<file path="config.mk">
export PLATFORM = asap7
export DESIGN_NAME = hazard_ctrl
export DESIGN_NICKNAME = d
export VERILOG_FILES = /design/src/rtl/hazard_ctrl_pkg.sv /design/src/rtl/hazard_ctrl_sat_counter.sv /design/src/rtl/hazard_ctrl.sv
export SDC_FILE = /design/constraint.sdc
export NUM_CORES = 1
export LEC_CHECK = 0
export ABC_AREA = 1
export CAP_MARGIN = 40
export CORE_MARGIN = 1
export CORE_UTILIZATION = 35
export CORNER = BC
export DETAILED_ROUTE_END_ITERATION = 8
export DONT_BUFFER_PORTS = 1
export PLACE_DENSITY_LB_ADDON = 0.1
export RECOVER_POWER = 100
export SETUP_SLACK_MARGIN = 5.0
export SYNTH_ARGS = -nofsm -noshare
export SYNTH_HDL_FRONTEND = slang
export SYNTH_SLANG_ARGS = --single-unit
</file>
<file path="constraint.sdc">
# times in ps, capacitances in fF
create_clock -name clk -period 254 [get_ports clk]
set_clock_uncertainty 15 [all_clocks]
set_input_delay 0 -clock clk [delete_from_list [all_inputs] [get_ports clk]]
set_output_delay 0 -clock clk [all_outputs]
set_load 2 [all_outputs]
</file>
<file path="src/rtl/hazard_ctrl_pkg.sv">
// Shared types for the hazard controller and its helpers.
// No logic: typedefs and constants only.
// No flow control.
package hazard_ctrl_pkg;

    localparam int REG_ADDR_W = 5;

    typedef logic [REG_ADDR_W-1:0] reg_addr_t;

    // Operand source select for the E-stage ALU inputs.
    typedef enum logic [1:0] {
        FWD_RF = 2'b00,
        FWD_W  = 2'b01,
        FWD_M  = 2'b10
    } fwd_sel_t;

    // Data-memory handshake tracking.
    typedef enum logic {
        IDLE = 1'b0,
        WAIT = 1'b1
    } mem_state_t;

endpackage

</file>
<file path="src/rtl/hazard_ctrl_sat_counter.sv">
// Saturating event counter: counts cycles with inc high, sticks at all-ones.
// Latency: count reflects an event on the edge after it.
// No backpressure; inc is sampled every cycle.
module sat_counter
    import hazard_ctrl_pkg::*;
#(
    parameter int W = 32
) (
    input  logic         clk,
    input  logic         reset,
    input  logic         inc,
    output logic [W-1:0] count
);

    // Increment on each event, holding at the maximum value.
    always_ff @(posedge clk) begin
        if (reset) begin
            count <= '0;
        end else if (inc && (count != '1)) begin
            count <= count + 1'b1;
        end
    end

endmodule

</file>
<file path="src/rtl/hazard_ctrl.sv">
// Pipeline hazard control: forwarding, load-use/RAW stalls, branch flushes, memory freeze.
// Latency: stall/flush/forward outputs are combinational; counters and timeout update next edge.
// Backpressure: a pending data-memory access freezes every stage and bubbles W until ready.
module hazard_ctrl
    import hazard_ctrl_pkg::*;
#(
    parameter int REG_ADDR_WIDTH = 5,
    parameter bit FWD_EN         = 1'b1,
    parameter int MEM_TIMEOUT    = 64,
    parameter int CNT_W          = 32
) (
    input  logic                      clk,
    input  logic                      reset,
    input  logic [REG_ADDR_WIDTH-1:0] Rs1D,
    input  logic [REG_ADDR_WIDTH-1:0] Rs2D,
    input  logic [REG_ADDR_WIDTH-1:0] Rs1E,
    input  logic [REG_ADDR_WIDTH-1:0] Rs2E,
    input  logic [REG_ADDR_WIDTH-1:0] RdE,
    input  logic [REG_ADDR_WIDTH-1:0] RdM,
    input  logic [REG_ADDR_WIDTH-1:0] RdW,
    input  logic                      RegWriteE,
    input  logic                      RegWriteM,
    input  logic                      RegWriteW,
    input  logic                      ResultSrcE0,
    input  logic                      PCSrcE,
    input  logic                      MemReqM,
    input  logic                      MemReadyM,
    output logic                      StallF,
    output logic                      StallD,
    output logic                      StallE,
    output logic                      StallM,
    output logic                      FlushD,
    output logic                      FlushE,
    output logic                      FlushW,
    output logic [1:0]                ForwardAE,
    output logic [1:0]                ForwardBE,
    output logic [CNT_W-1:0]          stall_cnt,
    output logic [CNT_W-1:0]          flush_cnt,
    output logic                      mem_timeout
);

    // Wide enough to reach MEM_TIMEOUT; saturates so it never wraps back onto the trigger value.
    localparam int WCW = $clog2(MEM_TIMEOUT + 1) + 1;

    // Register 0 is hardwired to zero, so a write to it never creates a dependence.
    function automatic logic regMatch(input logic [REG_ADDR_WIDTH-1:0] rs,
                                      input logic [REG_ADDR_WIDTH-1:0] rd,
                                      input logic                      we);
        return we && (rd != '0) && (rd == rs);
    endfunction

    fwd_sel_t         fwdA;
    fwd_sel_t         fwdB;
    logic             rawStall;
    logic             memStall;
    logic             branchFlush;
    mem_state_t       state;
    mem_state_t       nextState;
    logic [WCW-1:0]   waitCnt;
    logic [WCW-1:0]   nextWaitCnt;
    logic             timeoutHit;

    assign memStall = MemReqM && !MemReadyM;

    // Operand forwarding select; the younger M result wins over W.
    always_comb begin
        fwdA = FWD_RF;
        fwdB = FWD_RF;
        if (FWD_EN) begin
            if (regMatch(Rs1E, RdM, RegWriteM))      fwdA = FWD_M;
            else if (regMatch(Rs1E, RdW, RegWriteW)) fwdA = FWD_W;
            if (regMatch(Rs2E, RdM, RegWriteM))      fwdB = FWD_M;
            else if (regMatch(Rs2E, RdW, RegWriteW)) fwdB = FWD_W;
        end
    end

    // RAW detection on the D operands; W is covered by the write-before-read regfile.
    always_comb begin
        rawStall = 1'b0;
        if (FWD_EN) begin
            rawStall = ResultSrcE0 &&
                       (regMatch(Rs1D, RdE, RegWriteE) || regMatch(Rs2D, RdE, RegWriteE));
        end else begin
            rawStall = regMatch(Rs1D, RdE, RegWriteE) || regMatch(Rs2D, RdE, RegWriteE) ||
                       regMatch(Rs1D, RdM, RegWriteM) || regMatch(Rs2D, RdM, RegWriteM);
        end
    end

    // Stall/flush arbitration: reset, then memory freeze, then branch, then RAW stall.
    always_comb begin
        StallF      = 1'b0;
        StallD      = 1'b0;
        StallE      = 1'b0;
        StallM      = 1'b0;
        FlushD      = 1'b0;
        FlushE      = 1'b0;
        FlushW      = 1'b0;
        ForwardAE   = fwdA;
        ForwardBE   = fwdB;
        branchFlush = 1'b0;
        if (reset) begin
            FlushD    = 1'b1;
            FlushE    = 1'b1;
            FlushW    = 1'b1;
            ForwardAE = FWD_RF;
            ForwardBE = FWD_RF;
        end else if (memStall) begin
            // E is frozen, so a branch resolved there is acted on in the release cycle.
            StallF = 1'b1;
            StallD = 1'b1;
            StallE = 1'b1;
            StallM = 1'b1;
            FlushW = 1'b1;
        end else if (PCSrcE) begin
            FlushD      = 1'b1;
            FlushE      = 1'b1;
            branchFlush = 1'b1;
        end else if (rawStall) begin
            StallF = 1'b1;
            StallD = 1'b1;
            FlushE = 1'b1;
        end
    end

    // Memory wait FSM next state; waitCnt holds the number of stalled cycles so far.
    always_comb begin
        nextState   = state;
        nextWaitCnt = waitCnt;
        timeoutHit  = 1'b0;
        case (state)
            IDLE: begin
                if (memStall) begin
                    nextState   = WAIT;
                    nextWaitCnt = WCW'(1);
                    timeoutHit  = (MEM_TIMEOUT == 1);
                end else begin
                    nextWaitCnt = '0;
                end
            end
            WAIT: begin
                if (MemReadyM) begin
                    nextState   = IDLE;
                    nextWaitCnt = '0;
                end else begin
                    if (waitCnt != '1) nextWaitCnt = waitCnt + 1'b1;
                    timeoutHit = (MEM_TIMEOUT != 0) && (waitCnt == WCW'(MEM_TIMEOUT - 1));
                end
            end
            default: begin
                nextState   = IDLE;
                nextWaitCnt = '0;
            end
        endcase
    end

    // FSM state, wait counter and sticky timeout flag.
    always_ff @(posedge clk) begin
        if (reset) begin
            state       <= IDLE;
            waitCnt     <= '0;
            mem_timeout <= 1'b0;
        end else begin
            state   <= nextState;
            waitCnt <= nextWaitCnt;
            if (timeoutHit) mem_timeout <= 1'b1;
        end
    end

    sat_counter #(.W(CNT_W)) stallCounter (
        .clk   (clk),
        .reset (reset),
        .inc   (StallF),
        .count (stall_cnt)
    );

    sat_counter #(.W(CNT_W)) flushCounter (
        .clk   (clk),
        .reset (reset),
        .inc   (branchFlush),
        .count (flush_cnt)
    );

endmodule
</file>
Word level (Yosys, flattened, before mapping)
Index checks and enable logic that the tools add are counted.
{"block": "op_classes", "addsub": 3, "n_eq_ne": 11, "mux": 28, "n_bitwise": 1, "reduce_logical": 18}
{"op": "32-bit by 1-bit adder with 32-bit output (second input constant)", "count": 2}
{"op": "32-bit inequality test (second input constant)", "count": 2}
{"op": "5-bit == test", "count": 6}
{"op": "1-bit 2-to-1 mux", "count": 19}
{"op": "8-bit 2-to-1 mux", "count": 2}
{"op": "8-bit one-hot mux with 2 select lines", "count": 1}
{"op": "5-bit nonzero test", "count": 3}
{"op": "1-bit logical AND", "count": 13}
{"op": "8-bit by 1-bit adder with 8-bit output (second input constant)", "count": 1}
{"op": "8-bit by 6-bit == test with 1-bit output (second input constant)", "count": 1}
{"op": "2-bit 2-to-1 mux", "count": 4}
{"op": "8-bit inequality test (second input constant)", "count": 1}
{"op": "1-bit one-hot mux with 2 select lines", "count": 2}
{"op": "3-bit by 2-bit inequality test with 1-bit output (second input constant)", "count": 1}
{"op": "1-bit zero test", "count": 1}
{"op": "1-bit logical OR", "count": 1}
{"op": "1-bit inverter", "count": 1}
{"block": "totals", "regBits": 74, "inputBits": 44, "out_inout_bits": 76, "wordCells": 66}

Depth between registers and ports, before layout
{"block": "logic_depth", "word_depth": 10, "ltp_mapped": 12, "ltp_nobuf": 12}

Hierarchy
From an unflattened synthesis, not the netlist that was laid out.
{"block": "hier_totals", "cells_unflattened": 757, "hier_area_um2": 87.436}
{"mod": "sat_counter", "instances": 2, "cells_per_inst": 314, "area_each_um2": 35.386, "seq_area_each_um2": 9.331}
{"mod": "hazard_ctrl", "instances": 1, "cells_per_inst": 129, "area_each_um2": 16.665, "seq_area_each_um2": 2.916}

Least setup slack after synthesis
OpenSTA, ideal clock, no wires.
{"block": "synth_path", "kind": "register to register", "startpoint": "reg stallCounter.count[0]", "endpoint": "reg stallCounter.count[10]", "setup_ps": 13.9, "arrival_time_ps": 212.2, "required_ps": 225.1, "setup_slack_ps": 12.9, "stages_incl_launch_ff": 10, "n_path_buf": 1, "period_less_slack_ps": 241.1, "path_cell_list": "DFFHQNx1 > NOR2x2 > NAND2x2 > NOR3x2 > NAND3x2 > NOR3x2 > NOR2x2 > BUFx3 > NAND2x1 > AOI21x1"}
{"block": "synth_via", "elab_chain_cells": 2, "word_cells_on_any_way": 3, "cone_classes": "add/sub: 1; eq/ne: 1; reduce/logical: 1"}
{"element": "start, declared", "line": "hazard_ctrl_sat_counter.sv:12", "source": "output logic [W-1:0] count"}
{"element": "start signal, assigned", "line": "hazard_ctrl_sat_counter.sv:20", "source": "count <= count + 1'b1;"}
{"element": "branches (longest 2 deep; another with 32-bit by 1-bit adder with 32-bit output)"}
Several ways; the timed one is not identified.
A chain may end at the register's enable or synchronous reset.

Final worst setup path
{"block": "layout_path", "startpoint": "reg stallCounter.count[1]", "endpoint": "reg stallCounter.count[29]"}
Same word-level chain as after synthesis.

==> impl_metrics.py <==
metrics = {
    "timing": {
        "finalHoldViolations": 0,
        "finalCritPeriodShare_pct": 94.9,
        "drv_slew": 0,
        "fmax_mhz": 4150,
        "tightest_slew_ps": 178,
        "whs_ps": 4.55,
        "setup_slack_ps": 13.0,
        "relSlewSlack_pct": 44.2,
        "rsz0062_at_grt": "yes",
        "setup_viol": 0,
        "min_period_ps": 241,
        "tns_ps": 0,
    },
    "worst_setup_path": {
        "worstPathBufferInverterCount": 1,
        "regToRegSetupSlack_ps": 13,
        "crit_chain": "NOR2x2, NAND2x2, NOR3x2, NAND3x2, NOR3x2, BUFx10, OAI21x1, NAND2x1, NOR2x1",
        "cp-end-kind": "register",
        "worst-path-stages": 9,
        "criticalPathCategory": "register to register",
        "crit_family": "simple AND/OR/NAND/NOR gates",
        "cp_slowest_cell": "DFFHQNx1",
        "critical_path_arrival_ps": 266,
        "worstPathMaxFanout": 31,
        "crit_top_cell": "NOR3x2",
        "r2r_cells": 9,
        "critPathLaunchType": "register",
        "crit_path_max_incr_delay_ps": 50,
        "critPathRequiredTime_ps": 279,
    },
    "die": {
        "initial_core_util_pct": 36.0,
        "num_rows": 54,
        "die_h_um": 16.9,
        "die_w_um": 16.9,
        "io-pin-count": 120,
        "core_area_um2": 217,
        "dieArea_um2": 286,
    },
    "yosys": {
        "avgSynthCellArea_um2": 0.118,
        "synth_cell_types": 30,
        "yosysSeqAreaShare_pct": 27.7,
        "synthesis.nets": 705,
        "syn_inst": 661,
        "yosys_warnings": 1,
        "syn_area_um2": 77.9,
        "synth_seq_cells": 74,
    },
    "place": {
        "portBuffers": 0,
        "gp_congestion": 0.566,
        "hpwl_um": 1220,
        "pre_cts_ws_ps": -0.105,
    },
    "layout": {
        "final_core_util_pct": 39.4,
        "fin_nets": 738,
        "layout-drive-gt1-share_pct": 26.0,
        "final_cell_mix": "INVx1, NOR2x1, NAND2x1, DFFHQNx1, AOI21x1",
        "antenna_cells": 0,
        "final_common_cell": "INVx1",
        "synthToLayoutAreaGrowth_pct": 9.59,
    },
    "global_route": {
        "grtUsageTotal_pct": 7.04,
        "grt_pass1_vias": 5180,
        "grt_max_degree": 35,
        "grt_pass1_wl_um": 2560,
        "grt-ovfl-total": 0,
    },
    "clock_tree": {
        "cts-htree-levels": 3,
        "cts_root_buf": "BUFx4",
        "numCtsBuffers": 9,
        "clk_pin_slew_ps": 19,
        "cts.sinks": 74,
        "cts_tree": "built",
        "clk_latency_ps": 50,
        "clk_path_buf_depth": 2,
    },
    "job": {
        "max_cap_viol_count": 0,
    },
    "power": {
        "power_mw": 0.923,
        "power_density_nw_per_um2": 10800,
        "leakage_nw": 52.8,
        "ir_drop_mv": 2.49,
    },
    "worst_hold_path": {
        "hp-class": "primary input to register",
        "hold_path_depth": 8,
    },
    "routing": {
        "wl_per_cell_um": 2.01,
        "route.detailed.drc": 0,
        "postRouteAntennaNets": 0,
        "drt_wl_total_um": 1620,
        "vias_per_cell": 6.52,
        "wl_m3_um": 789,
        "drtIter0Drc": 49,
        "m2_length_um": 583,
        "wl_m4_um": 178,
        "routed-via-count": 5261,
        "firstDrtPassIters": 3,
    },
    "run_status": {
        "status": "finished clean",
    },
}
==> kinds of logic after synthesis <==
logic type,share of synthesized area [%]
compound gates,20.7
xor+xnor,11.1
buf+inv,7.85
flops,27.7
simple gates,32.6
==> what timing repair did <==
action,4_1_cts,5_1_grt
pin swaps,1,3
gates cloned,0,0
hold endpoints to repair,74,0
hold buffers,20,0
setup endpoints to repair,2,20
setup buffers,1,8
==> area by class of cell <==
cell class                      count  area (µm²)
Fill cell                        1158         131
Multi-Input combinational cell    465        50.3
Sequential cell                    74        21.6
Inverter                           99        4.36
Timing Repair Buffer               45        3.73
Tap cell                          108        3.15
Clock buffer                       14        2.01
Clock inverter                      2       0.146
==> cells in the mapped netlist, drive strengths merged <==
cell type,instances,area [µm²]
AO21,21,1.84
AOI21,60,7.00
NOR2,101,8.95
XNOR2,14,2.25
AOI211,1,0.175
AND4,12,1.22
NAND3,8,1.55
OR3,2,0.175
OR5,2,0.233
AND3,19,1.66
INV,99,4.37
OR4,3,0.306
NAND2,76,6.77
OA211,2,0.233
AND2,33,2.89
AND5,2,0.233
DFFHQN,74,21.6
OAI21,43,5.02
OR2,2,0.175
BUF,23,1.74
NOR3,6,1.22
XOR2,40,6.42
AO22,1,0.131
OA21,17,1.74
==> tightest hold or removal path, delay by kind of cell <==
family,cells,cell delay [ps]
simple gates,2,17
compound gates,4,41
buf+inv,2,19
==> metrics by stage <==
step / cell area [µm²] / std cells
after floorplan: 77.9 / 661
after global placement: 80.8 / 762
after detailed placement: 80.8 / 762
after CTS: 84.7 / 799
after global routing: 85.3 / 807
final: 85.3 / 807
==> registers in the layout, indices dropped and copies added, names as in the netlist <==
signal              cells
state                   1
flushCounter.count     32
waitCnt                 8
stallCounter.count     32
mem_timeout             1
==> metal layers <==
layer	vias to the layer above	global-route usage (%)	part of all wire, %
M5	0	2.14	4.3
M7	-	0	0
M6	0	0	0
M4	84	4.15	11
M3	241	14.3	49
M1	2153	-	-
M2	2783	13.7	36
==> final timing paths <==
path,from,endpoint
worst min-delay path,RdE[0],stallCounter.count[31]
worst max-delay path,stallCounter.count[1],stallCounter.count[29]
worst max register to register,stallCounter.count[1],stallCounter.count[29]
worst min register to register,flushCounter.count[9],flushCounter.count[9]
==> power breakdown <==
part           switching, mW  leakage, nW  internal (mW)
logic                 0.0535         38.8         0.0499
registers            0.00222         12.2          0.440
clock network          0.170         1.83          0.208
Note: power is estimated with default switching activity, not from simulation.
